File: config.mk
export PLATFORM = asap7
export DESIGN_NAME = sync_fifo_ctrl
export DESIGN_NICKNAME = d
export VERILOG_FILES = /design/src/rtl/sync_fifo_pkg.sv /design/src/rtl/fifo_mem.sv /design/src/rtl/sync_fifo_ctrl.sv
export SDC_FILE = /design/constraint.sdc
export NUM_CORES = 1
export LEC_CHECK = 0
export BUFFER_PORTS_ARGS = -buffer_cell BUFx2_ASAP7_75t_R
export CORE_UTILIZATION = 50
export CORNER = BC
export DETAILED_ROUTE_END_ITERATION = 8
export PLACE_DENSITY_LB_ADDON = 0.1
export SLEW_MARGIN = 20
export SYNTH_ARGS = -nofsm -noshare
export SYNTH_HDL_FRONTEND = slang
export SYNTH_SLANG_ARGS = --single-unit
export TNS_END_PERCENT = 10
File: constraint.sdc
# times in ps, capacitances in fF
create_clock -name clk -period 285 [get_ports clk]
set_input_delay 28.5 -clock clk [delete_from_list [all_inputs] [get_ports clk]]
set_output_delay 28.5 -clock clk [all_outputs]
set_load 5 [all_outputs]
File: src/rtl/sync_fifo_pkg.sv
// Shared widths, reset values and flag-vector layout for sync_fifo_ctrl and fifo_mem.
package sync_fifo_pkg;

    function automatic int addr_w(input int depth);
        return (depth < 2) ? 1 : $clog2(depth);
    endfunction

    // The count needs one bit more than the pointers so that DEPTH itself is representable
    function automatic int cnt_w(input int depth);
        return addr_w(depth) + 1;
    endfunction

    localparam logic RST_VLD = 1'b0;
    localparam logic RST_ERR = 1'b0;
    localparam logic RST_SEL = 1'b0;

    localparam int FLG_FULL   = 0;
    localparam int FLG_EMPTY  = 1;
    localparam int FLG_AFULL  = 2;
    localparam int FLG_AEMPTY = 3;
    localparam int FLG_W      = 4;

endpackage

File: src/rtl/fifo_mem.sv
// Simple dual-port RAM, DATA_W x DEPTH, synchronous write and registered synchronous read.
module fifo_mem
    import sync_fifo_pkg::*;
#(
    parameter int DATA_W = 8,
    parameter int DEPTH  = 16,
    localparam int ADDR_W = addr_w(DEPTH)
) (
    input  logic              clk,
    input  logic              rst,
    input  logic              wr_en,
    input  logic [ADDR_W-1:0] wr_addr,
    input  logic [DATA_W-1:0] wr_data,
    input  logic              rd_en,
    input  logic [ADDR_W-1:0] rd_addr,
    output logic [DATA_W-1:0] rd_data
);

    logic [DATA_W-1:0] mem [DEPTH];
    logic [DATA_W-1:0] rd_data_q;

    // Storage is intentionally not reset
    always_ff @(posedge clk) begin
        if (wr_en) begin
            mem[wr_addr] <= wr_data;
        end
    end

    // Read-before-write when both ports hit the same address
    always_ff @(posedge clk or negedge rst) begin
        if (!rst) begin
            rd_data_q <= '0;
        end else if (rd_en) begin
            rd_data_q <= mem[rd_addr];
        end
    end

    assign rd_data = rd_data_q;

endmodule

File: src/rtl/sync_fifo_ctrl.sv
// Single-clock FIFO: pointers, occupancy count, threshold flags, error pulses and output stage.
// Define SYNC_FIFO_FWFT_EN for first-word-fall-through; default is a 1-cycle registered read.
module sync_fifo_ctrl
    import sync_fifo_pkg::*;
#(
    parameter int DATA_W = 8,
    parameter int DEPTH  = 16,
    parameter int AF_LVL = DEPTH - 2,
    parameter int AE_LVL = 2,
    localparam int ADDR_W = addr_w(DEPTH),
    localparam int CNT_W  = cnt_w(DEPTH)
) (
    input  logic              clk,
    input  logic              rst,
    input  logic              we,
    input  logic [DATA_W-1:0] wr_data,
    input  logic              re,
    output logic [DATA_W-1:0] rd_data,
    output logic              rd_valid,
    output logic              full,
    output logic              empty,
    output logic              almost_full,
    output logic              almost_empty,
    output logic [CNT_W-1:0]  count,
    output logic              overflow,
    output logic              underflow
);

    generate
        if (DEPTH < 2 || (DEPTH & (DEPTH - 1)) != 0) begin : g_bad_depth
            $error("sync_fifo_ctrl: DEPTH must be a power of two >= 2");
        end
        if (AF_LVL < 1 || AF_LVL > DEPTH) begin : g_bad_af
            $error("sync_fifo_ctrl: AF_LVL must lie in 1..DEPTH");
        end
        if (AE_LVL < 0 || AE_LVL > DEPTH - 1) begin : g_bad_ae
            $error("sync_fifo_ctrl: AE_LVL must lie in 0..DEPTH-1");
        end
    endgenerate

    logic [ADDR_W-1:0] wr_ptr_q, wr_ptr_d;
    logic [ADDR_W-1:0] rd_ptr_q, rd_ptr_d;
    logic [CNT_W-1:0]  count_q, count_d;
    logic              vld_q, vld_d;
    logic              ovf_q, ovf_d;
    logic              unf_q, unf_d;

    logic              rd_acc, wr_acc;
    logic              mem_we, mem_re;
    logic [DATA_W-1:0] mem_rdata;
    logic [FLG_W-1:0]  flags;

    always_comb begin
        flags             = '0;
        flags[FLG_FULL]   = (count_q == CNT_W'(DEPTH));
`ifdef SYNC_FIFO_FWFT_EN
        flags[FLG_EMPTY]  = !vld_q;
`else
        flags[FLG_EMPTY]  = (count_q == '0);
`endif
        flags[FLG_AFULL]  = (count_q >= CNT_W'(AF_LVL));
        flags[FLG_AEMPTY] = (count_q <= CNT_W'(AE_LVL));
    end

`ifdef SYNC_FIFO_FWFT_EN
    logic              sel_q, sel_d;
    logic [DATA_W-1:0] byp_q;
    logic              ram_empty, load, byp_load;

    // The output stage holds the head word; the RAM holds everything behind it
    always_comb begin
        rd_acc    = re && vld_q;
        wr_acc    = we && (!flags[FLG_FULL] || rd_acc);
        ram_empty = (count_q == CNT_W'(vld_q));
        load      = !vld_q || rd_acc;
        mem_re    = load && !ram_empty;
        byp_load  = wr_acc && load && ram_empty;
        mem_we    = wr_acc && !byp_load;
        vld_d     = load ? (mem_re || byp_load) : vld_q;
        sel_d     = sel_q;
        if (byp_load) begin
            sel_d = 1'b1;
        end else if (mem_re) begin
            sel_d = 1'b0;
        end
    end

    always_ff @(posedge clk or negedge rst) begin
        if (!rst) begin
            sel_q <= RST_SEL;
            byp_q <= '0;
        end else begin
            sel_q <= sel_d;
            if (byp_load) begin
                byp_q <= wr_data;
            end
        end
    end

    assign rd_data = sel_q ? byp_q : mem_rdata;
`else
    always_comb begin
        rd_acc = re && !flags[FLG_EMPTY];
        wr_acc = we && (!flags[FLG_FULL] || rd_acc);
        mem_re = rd_acc;
        mem_we = wr_acc;
        vld_d  = rd_acc;
    end

    assign rd_data = mem_rdata;
`endif

    always_comb begin
        wr_ptr_d = wr_ptr_q;
        rd_ptr_d = rd_ptr_q;
        count_d  = count_q;
        ovf_d    = we && !wr_acc;
        unf_d    = re && !rd_acc;
        if (mem_we) begin
            wr_ptr_d = wr_ptr_q + ADDR_W'(1);
        end
        if (mem_re) begin
            rd_ptr_d = rd_ptr_q + ADDR_W'(1);
        end
        if (wr_acc && !rd_acc) begin
            count_d = count_q + CNT_W'(1);
        end else if (rd_acc && !wr_acc) begin
            count_d = count_q - CNT_W'(1);
        end
    end

    always_ff @(posedge clk or negedge rst) begin
        if (!rst) begin
            wr_ptr_q <= '0;
            rd_ptr_q <= '0;
            count_q  <= '0;
            vld_q    <= RST_VLD;
            ovf_q    <= RST_ERR;
            unf_q    <= RST_ERR;
        end else begin
            wr_ptr_q <= wr_ptr_d;
            rd_ptr_q <= rd_ptr_d;
            count_q  <= count_d;
            vld_q    <= vld_d;
            ovf_q    <= ovf_d;
            unf_q    <= unf_d;
        end
    end

    fifo_mem #(
        .DATA_W (DATA_W),
        .DEPTH  (DEPTH)
    ) u_mem (
        .clk     (clk),
        .rst     (rst),
        .wr_en   (mem_we),
        .wr_addr (wr_ptr_q),
        .wr_data (wr_data),
        .rd_en   (mem_re),
        .rd_addr (rd_ptr_q),
        .rd_data (mem_rdata)
    );

    assign rd_valid     = vld_q;
    assign full         = flags[FLG_FULL];
    assign empty        = flags[FLG_EMPTY];
    assign almost_full  = flags[FLG_AFULL];
    assign almost_empty = flags[FLG_AEMPTY];
    assign count        = count_q;
    assign overflow     = ovf_q;
    assign underflow    = unf_q;

endmodule

File: asap7_excerpts/config.mk
# Some lines of asap7/config.mk
# The design's config.mk overrides what is set with ?=.
export DONT_USE_CELLS          = *x1p*_ASAP7* *xp*_ASAP7*
export DONT_USE_CELLS          += SDF* ICG*
export PLACE_DENSITY ?= 0.60
export MIN_ROUTING_LAYER       ?= M2
export MIN_CLK_ROUTING_LAYER   ?= M4
export MAX_ROUTING_LAYER       ?= M7
File: asap7_excerpts/tech.lef
# Some lines of asap7/lef/asap7_tech_1x_201209.lef
LAYER M2
  TYPE ROUTING ;
  DIRECTION HORIZONTAL ;
  WIDTH 0.018 ;
  PITCH 0.045 0.036 ;
END M2
LAYER M3
  TYPE ROUTING ;
  DIRECTION VERTICAL ;
  PITCH 0.036 ;
  WIDTH 0.018 ;
END M3
LAYER M4
  TYPE ROUTING ;
  DIRECTION HORIZONTAL ;
  PITCH 0.048 ;
  WIDTH 0.024 ;
END M4
LAYER M5
  TYPE ROUTING ;
  DIRECTION VERTICAL ;
  PITCH 0.048 ;
  WIDTH 0.024 ;
END M5
LAYER M6
  TYPE ROUTING ;
  DIRECTION HORIZONTAL ;
  PITCH 0.064 ;
  WIDTH 0.032 ;
END M6
LAYER M7
  TYPE ROUTING ;
  DIRECTION VERTICAL ;
  PITCH 0.064 ;
  WIDTH 0.032 ;
  TYPE ROUTING ;
  DIRECTION VERTICAL ;
END M7
# Some lines of asap7/lef/asap7sc7p5t_28_R_1x_220121a.lef
SITE asap7sc7p5t
  CLASS CORE ;
  SIZE 0.054 BY 0.270 ;
END asap7sc7p5t
File: asap7_excerpts/setRC.tcl
# Some lines of asap7/setRC.tcl
# Resistance in kohm and capacitance in fF, per um of wire. Final timing uses extracted values instead.
set_layer_rc -layer M2 -resistance 4.62311E-02 -capacitance 1.84542E-01
set_layer_rc -layer M3 -resistance 3.63251E-02 -capacitance 1.53955E-01
set_layer_rc -layer M4 -resistance 2.03083E-02 -capacitance 1.89434E-01
set_layer_rc -layer M5 -resistance 1.93005E-02 -capacitance 1.71593E-01
set_layer_rc -layer M6 -resistance 1.18619E-02 -capacitance 1.76146E-01
set_layer_rc -layer M7 -resistance 1.25311E-02 -capacitance 1.47030E-01
set_wire_rc -signal -resistance 3.23151E-02 -capacitance 1.73323E-01
set_wire_rc -clock -resistance 5.13971E-02 -capacitance 1.44549E-01
File: asap7_excerpts/cells.lib
/* An excerpt, not the whole library; the values are those that the flow read. It holds, for a
   selection of cell families, the type with the most total area after synthesis of the first run.
   It also covers part of the worst setup path after synthesis of the first run. Some of that path's
   arcs have their delay table, with only the index points near the path's slews and loads. All
   files have the units and conditions of the first. Everything else is left out. */
/* asap7/lib/NLDM/asap7sc7p5t_AO_RVT_FF_nldm_211120.lib.gz */
library (asap7sc7p5t_AO_RVT_FF_nldm_211120) {
  delay_model : table_lookup;
  capacitive_load_unit (1,ff);
  leakage_power_unit : "1pW";
  time_unit : "1ps";
  voltage_unit : "1V";
  nom_temperature : 0;
  nom_voltage : 0.77;
  operating_conditions (PVT_0P77V_0C) {
    process : 1;
    temperature : 0;
    voltage : 0.77;
  }
  cell (AO21x1_ASAP7_75t_R) {
    area : 0.08748;
    leakage_power () {
      value : 82.0151;
    }
    pin (Y) {
      direction : output;
      function : "(A1 * A2) + (B)";
    }
    pin (A1) {
      direction : input;
      capacitance : 0.620008;
      rise_capacitance : 0.620008;
      fall_capacitance : 0.611597;
    }
    pin (A2) {
      direction : input;
      capacitance : 0.634173;
      rise_capacitance : 0.634173;
      fall_capacitance : 0.634001;
    }
    pin (B) {
      direction : input;
      capacitance : 0.634463;
      rise_capacitance : 0.626818;
      fall_capacitance : 0.634463;
    }
  }
}
/* asap7/lib/NLDM/asap7sc7p5t_INVBUF_RVT_FF_nldm_220122.lib.gz */
library (asap7sc7p5t_INVBUF_RVT_FF_nldm_211120) {
  lu_table_template (delay_template_7x7_x1) {
    variable_1 : input_net_transition;
    variable_2 : total_output_net_capacitance;
  }
  cell (BUFx3_ASAP7_75t_R) {
    area : 0.08748;
    pin (Y) {
      direction : output;
      function : "A";
      timing () {
        related_pin : "A";
        timing_sense : positive_unate;
        timing_type : combinational;
        cell_rise (delay_template_7x7_x1) {
          index_1 ("5, 10");
          index_2 ("2.88, 5.76, 11.52, 23.04");
          values ( \
            "13.2707, 16.1685, 21.4832, 31.7658", \
            "14.7776, 17.6644, 22.9715, 33.2555" \
          );
        }
      }
    }
    pin (A) {
      direction : input;
      capacitance : 0.693513;
      rise_capacitance : 0.693366;
      fall_capacitance : 0.693513;
    }
  }
  cell (INVx1_ASAP7_75t_R) {
    area : 0.04374;
    leakage_power () {
      value : 32.6162;
    }
    pin (Y) {
      direction : output;
      function : "!A";
    }
    pin (A) {
      direction : input;
      capacitance : 0.683716;
      rise_capacitance : 0.683678;
      fall_capacitance : 0.683716;
    }
  }
}
/* asap7/lib/NLDM/asap7sc7p5t_SIMPLE_RVT_FF_nldm_211120.lib.gz */
library (asap7sc7p5t_SIMPLE_RVT_FF_nldm_250407) {
  lu_table_template (delay_template_7x7) {
    variable_1 : input_net_transition;
    variable_2 : total_output_net_capacitance;
  }
  cell (AND3x1_ASAP7_75t_R) {
    area : 0.08748;
    cell_leakage_power : 64.4823;
    leakage_power () {
      value : 64.4823;
    }
    pin (Y) {
      direction : output;
      function : "(A * B * C)";
    }
    pin (A) {
      direction : input;
      capacitance : 0.653322;
      rise_capacitance : 0.652422;
      fall_capacitance : 0.653322;
    }
    pin (B) {
      direction : input;
      capacitance : 0.612447;
      rise_capacitance : 0.612447;
      fall_capacitance : 0.601276;
    }
    pin (C) {
      direction : input;
      capacitance : 0.645417;
      rise_capacitance : 0.645417;
      fall_capacitance : 0.633478;
    }
  }
  cell (AND5x2_ASAP7_75t_R) {
    area : 0.2916;
    pin (Y) {
      direction : output;
      function : "(A * B * C * D * E)";
      timing () {
        related_pin : "B";
        timing_sense : positive_unate;
        timing_type : combinational;
        cell_rise (delay_template_7x7) {
          index_1 ("20, 40, 80");
          index_2 ("5.76, 11.52");
          values ( \
            "35.407, 44.4743", \
            "39.056, 48.2331", \
            "43.8366, 53.1289" \
          );
        }
      }
    }
    pin (A) {
      direction : input;
      capacitance : 1.08663;
      rise_capacitance : 1.08328;
      fall_capacitance : 1.08663;
    }
    pin (B) {
      direction : input;
      capacitance : 1.0386;
      rise_capacitance : 1.0386;
      fall_capacitance : 1.00759;
    }
    pin (C) {
      direction : input;
      capacitance : 1.07039;
      rise_capacitance : 1.07039;
      fall_capacitance : 1.03911;
    }
    pin (D) {
      direction : input;
      capacitance : 1.03709;
      rise_capacitance : 1.03709;
      fall_capacitance : 1.00225;
    }
    pin (E) {
      direction : input;
      capacitance : 1.02537;
      rise_capacitance : 1.02537;
      fall_capacitance : 0.990492;
    }
  }
  cell (NAND2x1_ASAP7_75t_R) {
    area : 0.08748;
    pin (Y) {
      direction : output;
      function : "(!A) + (!B)";
      timing () {
        related_pin : "A";
        timing_sense : negative_unate;
        timing_type : combinational;
        cell_fall (delay_template_7x7) {
          index_1 ("5, 10, 20");
          index_2 ("2.88, 5.76");
          values ( \
            "10.1039, 15.9125", \
            "11.166, 17.006", \
            "12.9468, 19.0134" \
          );
        }
      }
    }
    pin (A) {
      direction : input;
      capacitance : 1.07898;
      rise_capacitance : 1.07898;
      fall_capacitance : 1.04531;
    }
    pin (B) {
      direction : input;
      capacitance : 1.08055;
      rise_capacitance : 1.07894;
      fall_capacitance : 1.08055;
    }
  }
}
/* asap7/lib/NLDM/asap7sc7p5t_SEQ_RVT_FF_nldm_220123.lib */
library (asap7sc7p5t_SEQ_RVT_FF_nldm_220123) {
  lu_table_template (delay_template_7x7) {
    variable_1 : input_net_transition;
    variable_2 : total_output_net_capacitance;
  }
  cell (DFFASRHQNx1_ASAP7_75t_R) {
    area : 0.37908;
    pin (QN) {
      direction : output;
      function : "IQN";
      timing () {
        related_pin : "CLK";
        timing_sense : non_unate;
        timing_type : rising_edge;
        cell_rise (delay_template_7x7) {
          index_1 ("5, 10");
          index_2 ("2.88, 5.76");
          values ( \
            "46.3054, 55.9834", \
            "47.8334, 57.5094" \
          );
        }
      }
    }
    pin (CLK) {
      direction : input;
      capacitance : 0.503152;
      rise_capacitance : 0.503152;
      fall_capacitance : 0.502958;
    }
    pin (D) {
      direction : input;
      capacitance : 0.623429;
      rise_capacitance : 0.623429;
      fall_capacitance : 0.620511;
    }
    pin (RESETN) {
      direction : input;
      capacitance : 0.802909;
      rise_capacitance : 0.802909;
      fall_capacitance : 0.800303;
    }
    pin (SETN) {
      direction : input;
      capacitance : 1.16446;
      rise_capacitance : 1.16211;
      fall_capacitance : 1.16446;
    }
    ff (IQN,IQNN) {
      clear : "!SETN";
      clocked_on : "CLK";
      next_state : "!D";
      preset : "!RESETN";
    }
  }
  cell (DFFHQNx1_ASAP7_75t_R) {
    area : 0.2916;
    leakage_power () {
      value : 150.698;
    }
    pin (QN) {
      direction : output;
      function : "IQN";
    }
    pin (CLK) {
      direction : input;
      capacitance : 0.52201;
      rise_capacitance : 0.517449;
      fall_capacitance : 0.52201;
    }
    pin (D) {
      direction : input;
      capacitance : 0.62135;
      rise_capacitance : 0.62135;
      fall_capacitance : 0.619256;
    }
    ff (IQN,IQNN) {
      clocked_on : "CLK";
      next_state : "!D";
    }
  }
}
Word-level counts from Yosys, hierarchy flattened:

Memory sizes are Yosys's and may differ from the RTL's. A register that Yosys moved wholly into a read port is not among the register bits.
Cells that the tools add are included.

* add/subtract/negate cells: 4
* $lt $le $gt $ge: 2
* equal/unequal tests: 1
* multiplexer cells: 4
* reductions and logical operators: 14

Operators by type and width (count)
* $mux 5: 2
* $add 4x1->4 const B: 2
* $logic_and 1x1->1: 6
* $add 5x1->5 const B: 1
* $eq 5x5->1 const B: 1
* $ge 5x4->1 const B: 1
* $le 5x2->1 const B: 1
* $logic_not 1->1: 5
* $logic_not 5->1: 1
* $sub 5x1->5 const B: 1
* $mux 1: 2
* $reduce_bool 2->1: 1
* $logic_or 1x1->1: 1

* register bits: 16
* bits in writable memories: 128
* output and inout port bits: 20
* memories: 1

Memories
* u_mem.mem: depth 16, width 8, rd ports 1, clocked after Yosys merged registers in 1, wr ports 1, RTL line fifo_mem.sv:19 `logic [DATA_W-1:0] mem [DEPTH];`

Longest topological paths before layout:

Gate-level depths: netlist of the first run.

* depth in word-level cells: 9
* gate-level depth with buffers: 12
* depth with buffers taken out: 10

By module:

From an unflattened synthesis of the first run, not the netlist that was laid out.

* cells, all modules: 805
* area, all modules: 105.209 sq um

Modules (own cells, without submodules)
* fifo_mem: instances 1, cells an instance 704, area an instance 91.023 sq um, sequential area each 40.357 sq um
* sync_fifo_ctrl: instances 1, cells an instance 101, area an instance 14.186 sq um, sequential area each 6.065 sq um

Worst setup path after synthesis of the first run:

No wires, ideal clock.

* kind: reg2reg
* from: register count_q[0], in the netlist count[0]
* to: register count_q[3], in the netlist count[3]
* setup time: 14.7 ps
* arrival: 314.5 ps
* setup slack: -44.2 ps
* stages on the path, launching flop included: 13
* period minus slack after synthesis: 329.2 ps
* cells stage by stage: DFFASRHQNx1 AND5x2 OR2x2 BUFx3 BUFx4f NAND2x1 INVx1 FAx1 FAx1 INVx1 OR4x1 OA31x2 XNOR2x2

* cells in the longest elaborated chain, start to end: 8
* elaborated cells on any way between the ends: 16
* classes of those cells: 2 x add/sub; 1 x eq/ne; 2 x mux; 11 x reduce/logical

RTL lines
* start, declared: RTL line sync_fifo_ctrl.sv:43 `logic [CNT_W-1:0] count_q, count_d;`
* start signal, assigned: RTL line sync_fifo_ctrl.sv:143 `count_q <= count_d;`
* $logic_not 5->1 *: RTL line sync_fifo_ctrl.sv:59 `flags[FLG_EMPTY] = (count_q == '0);`
* net empty: RTL line sync_fifo_ctrl.sv:21 `output logic empty,`
* $logic_not 1->1 *: RTL line sync_fifo_ctrl.sv:103 `rd_acc = re && !flags[FLG_EMPTY];`
* $logic_and 1x1->1 *: RTL line sync_fifo_ctrl.sv:103
* $logic_or 1x1->1: RTL line sync_fifo_ctrl.sv:104 `wr_acc = we && (!flags[FLG_FULL] || rd_acc);`
* $logic_and 1x1->1: RTL line sync_fifo_ctrl.sv:104
* $logic_not 1->1: RTL line sync_fifo_ctrl.sv:127 `end else if (rd_acc && !wr_acc) begin`
* $logic_and 1x1->1: RTL line sync_fifo_ctrl.sv:127
* $reduce_bool 2->1 (no source line)

Mark *: on every way through the listed nets, which the timed path passes. The rest lies on a longest branch. The select of a mux whose other input is x is not followed.
A chain may end at the register's enable or synchronous reset.

Final worst setup path of the first run:

* from: register count_q[2], in the netlist count[2]
* to: register count_q[3], in the netlist count[3]

* cells in the longest elaborated chain, start to end: 8
* elaborated cells on any way between the ends: 16
* classes of those cells: 2 x add/sub; 1 x eq/ne; 2 x mux; 11 x reduce/logical

RTL lines
* branches (longest 8 deep; another with $sub 5x1->5)

Parallel ways; which one is timed is not known. The select of a mux whose other input is x is not followed.

Use of the excerpt's cells after synthesis of the first run:

Instances and area
* DFFHQNx1: count 128, area of all instances 37.325 sq um
* AO21x1: count 189, area of all instances 16.534 sq um
* AND3x1: count 122, area of all instances 10.673 sq um
* DFFASRHQNx1: count 24, area of all instances 9.098 sq um
* INVx1: count 158, area of all instances 6.911 sq um
* NAND2x1: count 19, area of all instances 1.662 sq um
* BUFx3: count 5, area of all instances 0.437 sq um
* AND5x2: count 1, area of all instances 0.292 sq um
* other types (21): count 227, area of all instances 25.705 sq um
* all cells: count 873, area of all instances 108.636 sq um

Worst setup path after synthesis of the first run, arc by arc:

No wires, ideal clock.

* kind: reg2reg
* clock arrival at the launching flip-flop: 0.0 ps

Arc by arc
* DFFASRHQNx1: timing arc CLK->QN, edge in and out rise->rise, input slew 0.0 ps, output load 5.50 fF, cell delay 53.6 ps, arrival at the output 53.6 ps
* AND5x2: timing arc B->Y, edge in and out rise->rise, input slew 42.3 ps, output load 8.62 fF, cell delay 43.9 ps, arrival at the output 97.5 ps
* OR2x2: timing arc B->Y, edge in and out rise->rise, input slew 33.5 ps, output load 1.38 fF, cell delay 20.3 ps, arrival at the output 117.8 ps
* BUFx3: timing arc A->Y, edge in and out rise->rise, input slew 8.4 ps, output load 8.64 fF, cell delay 19.8 ps, arrival at the output 137.6 ps
* BUFx4f: timing arc A->Y, edge in and out rise->rise, input slew 20.3 ps, output load 10.30 fF, cell delay 22.1 ps, arrival at the output 159.7 ps
* NAND2x1: timing arc A->Y, edge in and out rise->fall, input slew 18.7 ps, output load 4.17 fF, cell delay 15.4 ps, arrival at the output 175.1 ps
* INVx1: timing arc A->Y, edge in and out fall->rise, input slew 25.5 ps, output load 1.65 fF, cell delay 13.3 ps, arrival at the output 188.5 ps
* FAx1: timing arc CI->CON, edge in and out rise->fall, input slew 16.3 ps, output load 2.86 fF, cell delay 23.3 ps, arrival at the output 211.8 ps
* FAx1: timing arc CI->CON, edge in and out fall->rise, input slew 40.8 ps, output load 1.64 fF, cell delay 29.1 ps, arrival at the output 240.8 ps
* INVx1: timing arc A->Y, edge in and out rise->fall, input slew 40.6 ps, output load 0.61 fF, cell delay 8.8 ps, arrival at the output 249.7 ps
* OR4x1: timing arc C->Y, edge in and out fall->fall, input slew 11.3 ps, output load 0.55 fF, cell delay 25.5 ps, arrival at the output 275.1 ps
* OA31x2: timing arc B1->Y, edge in and out fall->fall, input slew 9.1 ps, output load 0.92 fF, cell delay 19.4 ps, arrival at the output 294.5 ps
* XNOR2x2: timing arc B->Y, edge in and out fall->rise, input slew 8.3 ps, output load 0.62 fF, cell delay 20.0 ps, arrival at the output 314.5 ps

* arrival: 314.5 ps
* required time: 270.3 ps
* setup slack: -44.2 ps

==> impl_metrics.json, run 1 <==
{
  "status": "complete, no violations",
  "ys_types": 29,
  "gr-total-overflow": 0,
  "p_per_area_mw_per_mm2": 38900,
  "detailedRoute.firstPassIterationCount": 3,
  "numPortBuffers": 31,
  "critical_path_arrival_ps": 326,
  "final_cells": 1043,
  "grt_pass1_wl_um": 3760,
  "synth_comb_area_leader": "compound AO/OA/AOI/OAI gates",
  "worst_pin_slew_ps": 125,
  "initial_utilization": 0.507,
  "drt-initial-drc-count": 182,
  "diodes": 0,
  "period_needed_ps": 275,
  "detail_route.vias_per_cell": 7.33,
  "finalClockSkew_ps": 4.46,
  "die_height_um": 16.7,
  "synth-xor-area-share": 0.0118,
  "area_growth_synth_to_finish_pct": 9.82,
  "cell_area_after_synthesis_um2": 109,
  "seq_area_um2": 46.4,
  "final_period_utilization": 0.966,
  "groute.usage.overall": 0.106,
  "placed_cells": 1002,
  "vias": 7647,
  "multi_input_comb_area_um2": 51.2,
  "synth-main-ff-cell": "DFFHQNx1_ASAP7_75t_R",
  "ys_async_sr_fraction": 0.158,
  "timing.fmax_mhz": 3630,
  "total_die_area_um2": 280,
  "layout.cells.most_common_list": "AO21x1_ASAP7_75t_R (189), INVx1_ASAP7_75t_R (157), DFFHQNx1_ASAP7_75t_R (128)",
  "power_leakage_nw": 66.2,
  "cts_max_path_buffers": 2,
  "drc": 0,
  "totalWireLength_um": 2420,
  "slew_viol_final": 0,
  "fp.dieW_um": 16.7,
  "rsz_0062_raised_after_global_routing": "false",
  "wl_per_cell_um": 2.32,
  "io-pin-count": 32,
  "slew_headroom": 0.609,
  "place_hpwl_um": 1640,
  "layout.cells.most_common": "AO21x1_ASAP7_75t_R",
  "cts_tree": "built",
  "data_required_critical_path_ps": 335,
  "design.core.area_um2": 214,
  "power.ir.vdd_worst_v": 0.0102,
  "post_route_antenna_net_violation_count": 0,
  "timing.max_cap.violations": 0,
  "post_cts.resized_instances": 0,
  "synth_compound_gate_area_share": 0.252,
  "p_total_mw": 4.64,
  "post_synth_inst_count": 873,
  "critical_path_start_end_classification": "register to register",
  "maximum_number_of_pins_on_one_net_before_global_route_repair": 67,
  "critical_path.startpoint_type": "register",
  "level_count_of_the_clock_h_tree": 4,
  "clk_transition_reported_paths_ps": 13,
  "timing.critical_path.fanout_max": 6,
  "ys_warn_count": 1,
  "final.hold.worst_slack_ps": 3.36,
  "cts-buffers-inserted": 17,
  "post_synthesis_sequential_element_count": 152,
  "layout-drive-gt1-share": 0.219,
  "ys_seq_area_frac": 0.427,
  "gp_routability_congestion": 0.584,
  "cp-end-kind": "register",
  "insertion_delay_ps": 64,
  "final_hold_viol_count": 0,
  "synth_area_per_cell_um2": 0.124,
  "finalSetupViolations": 0,
  "nets": 936,
  "worst_hold_path_type": "primary input to register",
  "tritoncts_num_sinks": 152,
  "cts-root-buf": "BUFx4_ASAP7_75t_R",
  "grt_pass1_vias": 7072,
  "final.fill_count": 1171,
  "synth_adder_area_share": 0.00376,
  "placement_rows": 54,
  "yosys.area_share.simple": 0.203
}
==> power by group <==
group	switching, mW	internal, mW	leakage [nW]
clock	0.334	0.490	5.10
combinational	1.10	0.984	38.1
sequential	0.241	1.49	23.0
total	1.68	2.97	66.2
==> layer usage <==
layer  track usage  vias up  wire length [µm]
M6               0        0                 0
M2           0.252     4233               987
M5          0.0192        0                35
M3           0.222      382              1220
M1               -     2992                 -
M7               0        -                 0
M4          0.0216       40               181
==> synth_stat cells (5+ instances only) <==
cell,number,area share
NOR2x1_ASAP7_75t_R,7,0.0056
AOI221x1_ASAP7_75t_R,25,0.047
OA211x2_ASAP7_75t_R,7,0.0075
AO21x1_ASAP7_75t_R,189,0.15
AND2x2_ASAP7_75t_R,70,0.056
INVx1_ASAP7_75t_R,158,0.064
AND4x1_ASAP7_75t_R,10,0.0094
DFFHQNx1_ASAP7_75t_R,128,0.34
AND3x1_ASAP7_75t_R,122,0.098
NAND2x1_ASAP7_75t_R,19,0.015
BUFx2_ASAP7_75t_R,49,0.033
AO222x2_ASAP7_75t_R,8,0.013
BUFx3_ASAP7_75t_R,5,0.0040
AOI211x1_ASAP7_75t_R,14,0.023
XNOR2x2_ASAP7_75t_R,8,0.012
OR2x2_ASAP7_75t_R,10,0.0081
DFFASRHQNx1_ASAP7_75t_R,24,0.084
==> registers in the layout, summed over array words and instances (netlist names) <==
name,count
count,5
overflow,1
rd_ptr_q,4
rd_valid,1
u_mem.mem,128
u_mem.rd_data,8
underflow,1
wr_ptr_q,4
==> worst paths after layout <==
kind,startpoint,endpoint,slack [ps],cells past startpoint
worst max-delay path,count[2],count[3],10,10
worst min register to register,u_mem.mem[10][3],u_mem.mem[10][3],45,2
worst min-delay path,wr_data[5],u_mem.mem[10][5],3,2
worst max register to register,count[2],count[3],10,10
min in group asynchronous,rst,count[3],11,4
max in group asynchronous,rst,u_mem.rd_data[3],252,4
==> metrics by stage <==
step | setup TNS, ps | cell area, µm² | setup WS [ps] | utilization
after floorplan | -25.7 | 110 | -25.3 | -
after global placement | 0 | 113 | 11.4 | 0.528
after detailed placement | 0 | 113 | 6.31 | 0.528
after CTS | 0 | 119 | 4.54 | 0.556
after global routing | 0 | 119 | 3.50 | 0.557
final | 0 | 119 | 9.68 | 0.557
==> cells by family after synthesis <==
kind of cell | after synthesis
other cells | 1
simple gates | 246
flops | 152
xor+xnor | 8
compound gates | 251
fa+ha+maj | 2
buf+inv | 213
==> layout make-up <==
cell class,instances,area share
multi-input combinational,507,0.429
sequential,152,0.389
inverter,158,0.0580
timing repair buffer,62,0.0423
clock buffer,24,0.0406
tap,108,0.0264
tie,24,0.00880
clock inverter,8,0.00574
==> critical path: stages (launching register included) <==
cell	delay, ps
DFFASRHQNx1_ASAP7_75t_R	50
AND5x2_ASAP7_75t_R	38
OR2x2_ASAP7_75t_R	22
NAND2x2_ASAP7_75t_R	11
INVx2_ASAP7_75t_R	9
FAx1_ASAP7_75t_R	25
FAx1_ASAP7_75t_R	29
INVx1_ASAP7_75t_R	11
OR4x1_ASAP7_75t_R	26
OA31x2_ASAP7_75t_R	20
XNOR2x2_ASAP7_75t_R	20
==> what timing repair did <==
| action | in CTS | in global routing |
|---|---|---|
| hold buffers | 7 | 0 |
| setup buffers | 0 | 2 |
| endpoints found under the setup margin | 0 | 1 |
| endpoints found under the hold margin | 26 | 0 |
No activity file was read; power rests on OpenSTA's default activity.
==> run 2: changes to the inputs <==
Settings changed: CORE_UTILIZATION 50 to 45, SYNTH_HIERARCHICAL set to 1, SYNTH_MINIMUM_KEEP_SIZE set to 0.
Clock period 285 ps to 230 ps, I/O delays scaled along.
==> run 2 against run 1 <==
- clock power is 28% higher
- hold slack better by 0.55 ps
- design area is 0.51% lower
- first-iteration DRC count is 18% lower
- area after synthesis is 3.2% lower
- register-to-register slack worse by 7 ps
==> impl_metrics.json, run 2 <==
{
  "post_synth_inst_count": 805,
  "vias": 7056,
  "power_leakage_nw": 71.1,
  "level_count_of_the_clock_h_tree": 4,
  "cp-end-kind": "register",
  "initial_utilization": 0.457,
  "synth.top_cell.area_share": 0.355,
  "combinationalPowerShare": 0.440,
  "synth-main-ff-cell": "DFFHQNx1_ASAP7_75t_R",
  "period_needed_ps": 227,
  "largest_register": "u_mem/mem",
  "wl_per_cell_um": 2.19,
  "critical_path_arrival_ps": 277,
  "final_cells": 993,
  "placement.setup.worst_slack_ps": -2.50,
  "drt-initial-drc-count": 149,
  "detailedRoute.firstPassIterationCount": 3,
  "ys_seq_area_frac": 0.441,
  "area_growth_synth_to_finish_pct": 12.8,
  "cts_tree": "built",
  "slew_viol_final": 0,
  "drc": 0,
  "cts_max_path_buffers": 2,
  "share_clk_of_total_power": 0.176,
  "ys_types": 38,
  "layout.cells.most_common": "NAND2x1_ASAP7_75t_R",
  "cts-buffers-inserted": 17,
  "post_route_antenna_net_violation_count": 0,
  "numPortBuffers": 31,
  "p_int_mw": 3.87,
  "gr-total-overflow": 0,
  "detail_route.vias_per_cell": 7.11,
  "totalWireLength_um": 2180,
  "p_per_area_mw_per_mm2": 50500,
  "final.hold.worst_slack_ps": 3.91,
  "final_hold_viol_count": 0,
  "data_required_critical_path_ps": 280,
  "post_synthesis_sequential_element_count": 152,
  "finalClockSkew_ps": 5.83,
  "fp.dieW_um": 17.3,
  "diodes": 0,
  "nets": 881,
  "timing.max_cap.violations": 0,
  "worst_hold_path_type": "primary input to register",
  "placement_rows": 56,
  "slew_headroom": 0.729,
  "m4_wirelength_from_detailed_routing_um": 136,
  "ys_async_sr_fraction": 0.158,
  "finalSetupTns_ps": 0,
  "final_period_utilization": 0.986,
  "tritoncts_num_sinks": 152,
  "power.ir.vdd_worst_v": 0.0101,
  "yosys.cell_count.top_type": "NAND2x1_ASAP7_75t_R",
  "critical_path.startpoint_type": "register",
  "synth.top_cells.by_count": "NAND2x1_ASAP7_75t_R (141), DFFHQNx1_ASAP7_75t_R (128), AO21x1_ASAP7_75t_R (93), INVx1_ASAP7_75t_R (77), NOR2x1_ASAP7_75t_R (76)",
  "grt_pass1_wl_um": 3380,
  "route.layer.m2.wl_um": 945,
  "layout.cells.most_common_list": "NAND2x1_ASAP7_75t_R (130), DFFHQNx1_ASAP7_75t_R (128), AO21x1_ASAP7_75t_R (92)",
  "grt_pass1_vias": 6399,
  "timing.fmax_mhz": 4410,
  "sequentialPowerShare": 0.384,
  "clk_transition_reported_paths_ps": 17,
  "groute.usage.overall": 0.0894,
  "place_hpwl_um": 1500,
  "worst_pin_slew_ps": 86.7,
  "layout-drive-gt1-share": 0.317,
  "insertion_delay_ps": 65,
  "gp_routability_congestion": 0.564,
  "io-pin-count": 32,
  "detailed_place.area_um2": 110,
  "ys_warn_count": 33,
  "total_die_area_um2": 299,
  "design.core.area_um2": 230,
  "netlist.top_cell.by_area": "DFFHQNx1_ASAP7_75t_R",
  "placed_cells": 944,
  "synthTopCellsByArea": "DFFHQNx1_ASAP7_75t_R (35%), NAND2x1_ASAP7_75t_R (12%), DFFASRHQNx1_ASAP7_75t_R (8.6%)",
  "critical_path_start_end_classification": "register to register",
  "fin_area_um2": 119,
  "post-route-util": 0.516,
  "rsz_0062_raised_after_global_routing": "true",
  "cell_area_after_synthesis_um2": 105,
  "cts-root-buf": "BUFx4_ASAP7_75t_R",
  "finalSetupViolations": 0,
  "status": "complete, no violations",
  "synth_area_per_cell_um2": 0.131,
  "die_height_um": 17.3,
  "final_worst_setup_slack_ps": 3.11,
  "flip_flop_count_of_the_largest_register_after_layout": 128,
  "final.fill_count": 1192,
  "route.m3.wl_um": 1050,
  "p_total_mw": 5.99,
  "power.share.switching": 0.355,
  "maximum_number_of_pins_on_one_net_before_global_route_repair": 44,
  "timing.critical_path.fanout_max": 6,
  "netSwitchingPower_mw": 2.13
}
==> run 2: power by group through the flow <==
stage          Clock (mW)  Sequential, mW  Combinational (mW)
5_1_grt              1.10            2.33                2.76
3_3_place_gp            0            2.33                2.59
3_5_place_dp            0            2.33                2.60
4_1_cts              1.07            2.30                2.63
6_report             1.06            2.30                2.64
2_1_floorplan           0            2.31                2.38
==> run 2: cell families (layout without fill, tap and decap cells) <==
| logic type | Yosys count | count (layout) | share of synthesized area |
|---|---|---|---|
| AO/OA/AOI/OAI | 222 | 222 | 0.215 |
| XOR/XNOR | 7 | 7 | 0.0109 |
| adder cells (fa/ha/maj) | 2 | 2 | 0.00319 |
| buffers and inverters | 142 | 196 | 0.0899 |
| flip-flops | 152 | 152 | 0.441 |
| other | 2 | 24 | 0.000831 |
| AND/OR/NAND/NOR | 278 | 278 | 0.239 |
==> run 2: layout make-up <==
type / count / area, µm² / share of cell area
multi-input combinational: 509 / 50.0 / 0.421
sequential: 152 / 46.4 / 0.391
timing repair buffer: 82 / 7.28 / 0.0613
clock buffer: 20 / 4.36 / 0.0367
inverter: 82 / 3.76 / 0.0317
tap: 112 / 3.27 / 0.0275
clock inverter: 12 / 2.61 / 0.0220
tie: 24 / 1.05 / 0.00884
==> run 2: worst max-delay path, stage by stage, from the launching register on <==
cell and delay [ps]:
DFFASRHQNx1_ASAP7_75t_R 44, AND4x2_ASAP7_75t_R 39, INVx2_ASAP7_75t_R 9, AO21x2_ASAP7_75t_R 21, FAx1_ASAP7_75t_R 30, INVx1_ASAP7_75t_R 14, OR5x1_ASAP7_75t_R 33, AND4x1_ASAP7_75t_R 14
NAND2x1_ASAP7_75t_R 9
==> run 2: final timing paths <==
| check | start | endpoint | slack, ps | depth (start not counted) |
|---|---|---|---|---|
| hold reg to reg | rd_ptr_q[3] | rd_ptr_q[3] | 40 | 1 |
| hold / removal | wr_data[6] | u_mem/mem[14][6] | 4 | 3 |
| setup / recovery | count[1] | count[3] | 3 | 8 |
| max in group asynchronous | rst | count[1] | 202 | 4 |
| min in group asynchronous | rst | u_mem/rd_data[4] | 5 | 4 |
| setup reg to reg | count[1] | count[3] | 3 | 8 |
==> run 2: routing by layer <==
| layer | GRT usage | share of wire | vias up |
|---|---|---|---|
| M1 | - | - | 2768 |
| M2 | 0.220 | 0.43 | 3927 |
| M3 | 0.175 | 0.48 | 317 |
| M4 | 0.0189 | 0.063 | 44 |
| M5 | 0.0233 | 0.021 | 0 |
| M6 | 0 | 0 | 0 |
| M7 | 0 | 0 | - |
==> run 2: what timing repair did <==
action	4_1_cts	5_1_grt
pin swaps	2	3
hold buffers	15	0
setup buffers	1	1
endpoints found under the setup margin	2	3
resized for setup	3	5
hold endpoints to repair	119	0
==> run 3: changes to the inputs <==
Settings changed: CORE_ASPECT_RATIO set to 0.9, SYNTH_HIERARCHICAL 1 to not set, SYNTH_MINIMUM_KEEP_SIZE 0 to not set.
Clock period 230 ps to 245 ps, I/O delays scaled along.
==> run 3 against run 2 <==
- core utilization down 0.71 points
- combinational power down 6%
- clock power about the same
- power down 7.5%
- die area up 2.9%
- the run now ends with setup timing unresolved
- register-to-register slack worse by 7 ps
- final cell count up 6.1%
- global-route usage up 1.2 points
- fmax down 8.8%
==> impl_metrics.json, run 3 (synthesized netlist as in run 1, its figures left out) <==
{
  "status": "finished with violations",
  "violations": "setup timing",
  "netSwitchingPower_mw": 2.00,
  "rsz_0062_raised_after_global_routing": "true",
  "numPortBuffers": 31,
  "fp.dieW_um": 18.4,
  "vias": 7873,
  "nets": 947,
  "timing.fmax_mhz": 4020,
  "critical_path.startpoint_type": "register",
  "slew_headroom": 0.683,
  "gr-max-usage-layer": "M2",
  "level_count_of_the_clock_h_tree": 4,
  "rr_worst_depth": 10,
  "layout.cells.most_common_list": "AO21x1_ASAP7_75t_R (189), INVx1_ASAP7_75t_R (157), DFFHQNx1_ASAP7_75t_R (128)",
  "detail_route.vias_per_cell": 7.47,
  "maximum_number_of_pins_on_one_net_before_global_route_repair": 55,
  "power.ir.vdd_worst_v": 0.0169,
  "grt_pass1_wl_um": 3940,
  "placement_rows": 54,
  "flip_flop_count_of_the_largest_register_after_layout": 128,
  "final_hold_viol_count": 0,
  "total_die_area_um2": 308,
  "p_total_mw": 5.55,
  "cts-root-buf": "BUFx4_ASAP7_75t_R",
  "worst_pin_slew_ps": 101,
  "r2r_setup_slack_ps": -4,
  "cts-buffers-inserted": 17,
  "critical_path_start_end_classification": "register to register",
  "hold_path_depth": 4,
  "p_int_mw": 3.54,
  "slew_viol_final": 0,
  "m4_usage": 0.0268,
  "insertion_delay_ps": 63,
  "worst_hold_path_type": "primary input to register",
  "post_cts.resized_instances": 0,
  "finalSetupTns_ps": -3.79,
  "post_route_antenna_net_violation_count": 0,
  "use_m3": 0.191,
  "tritoncts_num_sinks": 152,
  "final.hold.worst_slack_ps": 2.88,
  "cts_max_path_buffers": 2,
  "power.share.switching": 0.361,
  "gp_routability_congestion": 0.569,
  "power_leakage_nw": 67.8,
  "cts_tree": "built",
  "die_height_um": 16.7,
  "diodes": 0,
  "finalClockSkew_ps": 4.29,
  "io-pin-count": 32,
  "final_worst_setup_slack_ps": -3.79,
  "combinationalPowerShare": 0.449,
  "clk_transition_reported_paths_ps": 13,
  "largest_register": "u_mem.mem",
  "grt_util_m2": 0.258,
  "totalWireLength_um": 2600,
  "data_required_critical_path_ps": 295,
  "grt_pass1_vias": 7055,
  "drc": 0,
  "timing.critical_path.fanout_max": 3,
  "area_growth_synth_to_finish_pct": 11.3,
  "worstReg2RegEnd": "count[3]",
  "critPathSlowestCell": "DFFASRHQNx1_ASAP7_75t_R",
  "seq_area_um2": 46.4,
  "cp_cell_sequence": "AND5x2 -> OR2x2 -> NAND2x2 -> INVx2 -> FAx1 -> FAx1 -> INVx1 -> OR4x1 -> OA31x2 -> XNOR2x2",
  "finalSetupViolations": 1,
  "detailedRoute.firstPassIterationCount": 4,
  "final_period_utilization": 1.02,
  "worst_r2r_startpoint": "count[2]",
  "period_needed_ps": 249,
  "final.fill_count": 1214,
  "sequentialPowerShare": 0.363,
  "p_per_area_mw_per_mm2": 45900,
  "place_hpwl_um": 1720,
  "layout-drive-gt1-share": 0.228,
  "timing.hold.worst_endpoint": "overflow",
  "critical_path_arrival_ps": 299,
  "cp_top_family": "simple AND/OR/NAND/NOR gates",
  "post-route-util": 0.508,
  "layout.cells.most_common": "AO21x1_ASAP7_75t_R",
  "slowest_stage_delay_cp_ps": 48,
  "cp-end-kind": "register",
  "timing.hold.worst.start": "we",
  "groute.usage.overall": 0.101,
  "design.core.area_um2": 238,
  "drt-initial-drc-count": 138,
  "wl_per_cell_um": 2.46,
  "share_clk_of_total_power": 0.188,
  "multi_input_comb_area_um2": 51.2,
  "timing.max_cap.violations": 0,
  "placement.setup.worst_slack_ps": -4.33,
  "crit_path_frequent_cell": "FAx1_ASAP7_75t_R",
  "worst-path-buf-inv": 2,
  "gr-total-overflow": 0,
  "initial_utilization": 0.457
}
## run 3: changes by cell type in the layout (fill, tap and decap cells not counted), sizes merged, moves of 8 or more
cell    delta
AND2      +58
AO222      +8
OA211     -39
NOR2      -71
AND3     +112
INV       +78
AO21      +96
OR4       -16
OA21      -63
NAND2    -123
AO33      -10
OR2       +10
AOI221    +24
AOI211    +14
## run 3: layer usage
layer / part of all wire / wire, µm
M2: 0.43 / 1110
M3: 0.46 / 1200
M4: 0.095 / 248
M5: 0.016 / 42
M6: 0 / 0
M7: 0 / 0
## run 3: worst max-delay path by stage
stage / from / end / slack (ps) / cells after the start
2_1_floorplan: count[1] / count[3] / -65 / 12
3_3_place_gp: count[2] / count[3] / -4 / 10
3_5_place_dp: count[2] / count[3] / -4 / 10
4_1_cts: count[3] / count[3] / -5 / 10
5_1_grt: count[2] / count[3] / -10 / 10
6_report: count[2] / count[3] / -4 / 10
## run 3: repair_timing
item | in CTS | in global routing
hold buffers | 7 | 0
pin swaps | 0 | 2
setup buffers | 1 | 1
endpoints found under the setup margin | 1 | 2
endpoints found under the hold margin | 26 | 0
## run 3: layout make-up
class	instances	area share
clock inverters	8	0.00687
repair buffers	73	0.0502
inverters	158	0.0573
well taps	108	0.0261
flip-flops and latches	152	0.384
tie cells	24	0.00868
multi-input cells	507	0.423
clock buffers	24	0.0434
## run 3: per-stage QoR
stage	cells	cell area [µm²]
2_1_floorplan	896	110
3_3_place_gp	1013	114
3_5_place_dp	1013	114
4_1_cts	1053	121
5_1_grt	1054	121
6_report	1054	121
## run 3: worst register-to-register path: cells and delay by family, from the launching register on
| family | cells | stage delay, ps |
|---|---|---|
| fa+ha+maj | 2 | 47 |
| buf+inv | 2 | 17 |
| flops | 1 | 48 |
| simple gates | 4 | 85 |
| compound gates | 1 | 20 |
| xor+xnor | 1 | 20 |
## run 3: power groups by stage
stage                     Sequential (mW)  Clock [mW]  Combinational [mW]
after global placement               2.04           0                2.44
after CTS                            2.02        1.05                2.48
after detailed placement             2.04           0                2.46
after floorplan                      2.00           0                2.10
after global routing                 2.04        1.08                2.59
final                                2.01        1.04                2.49
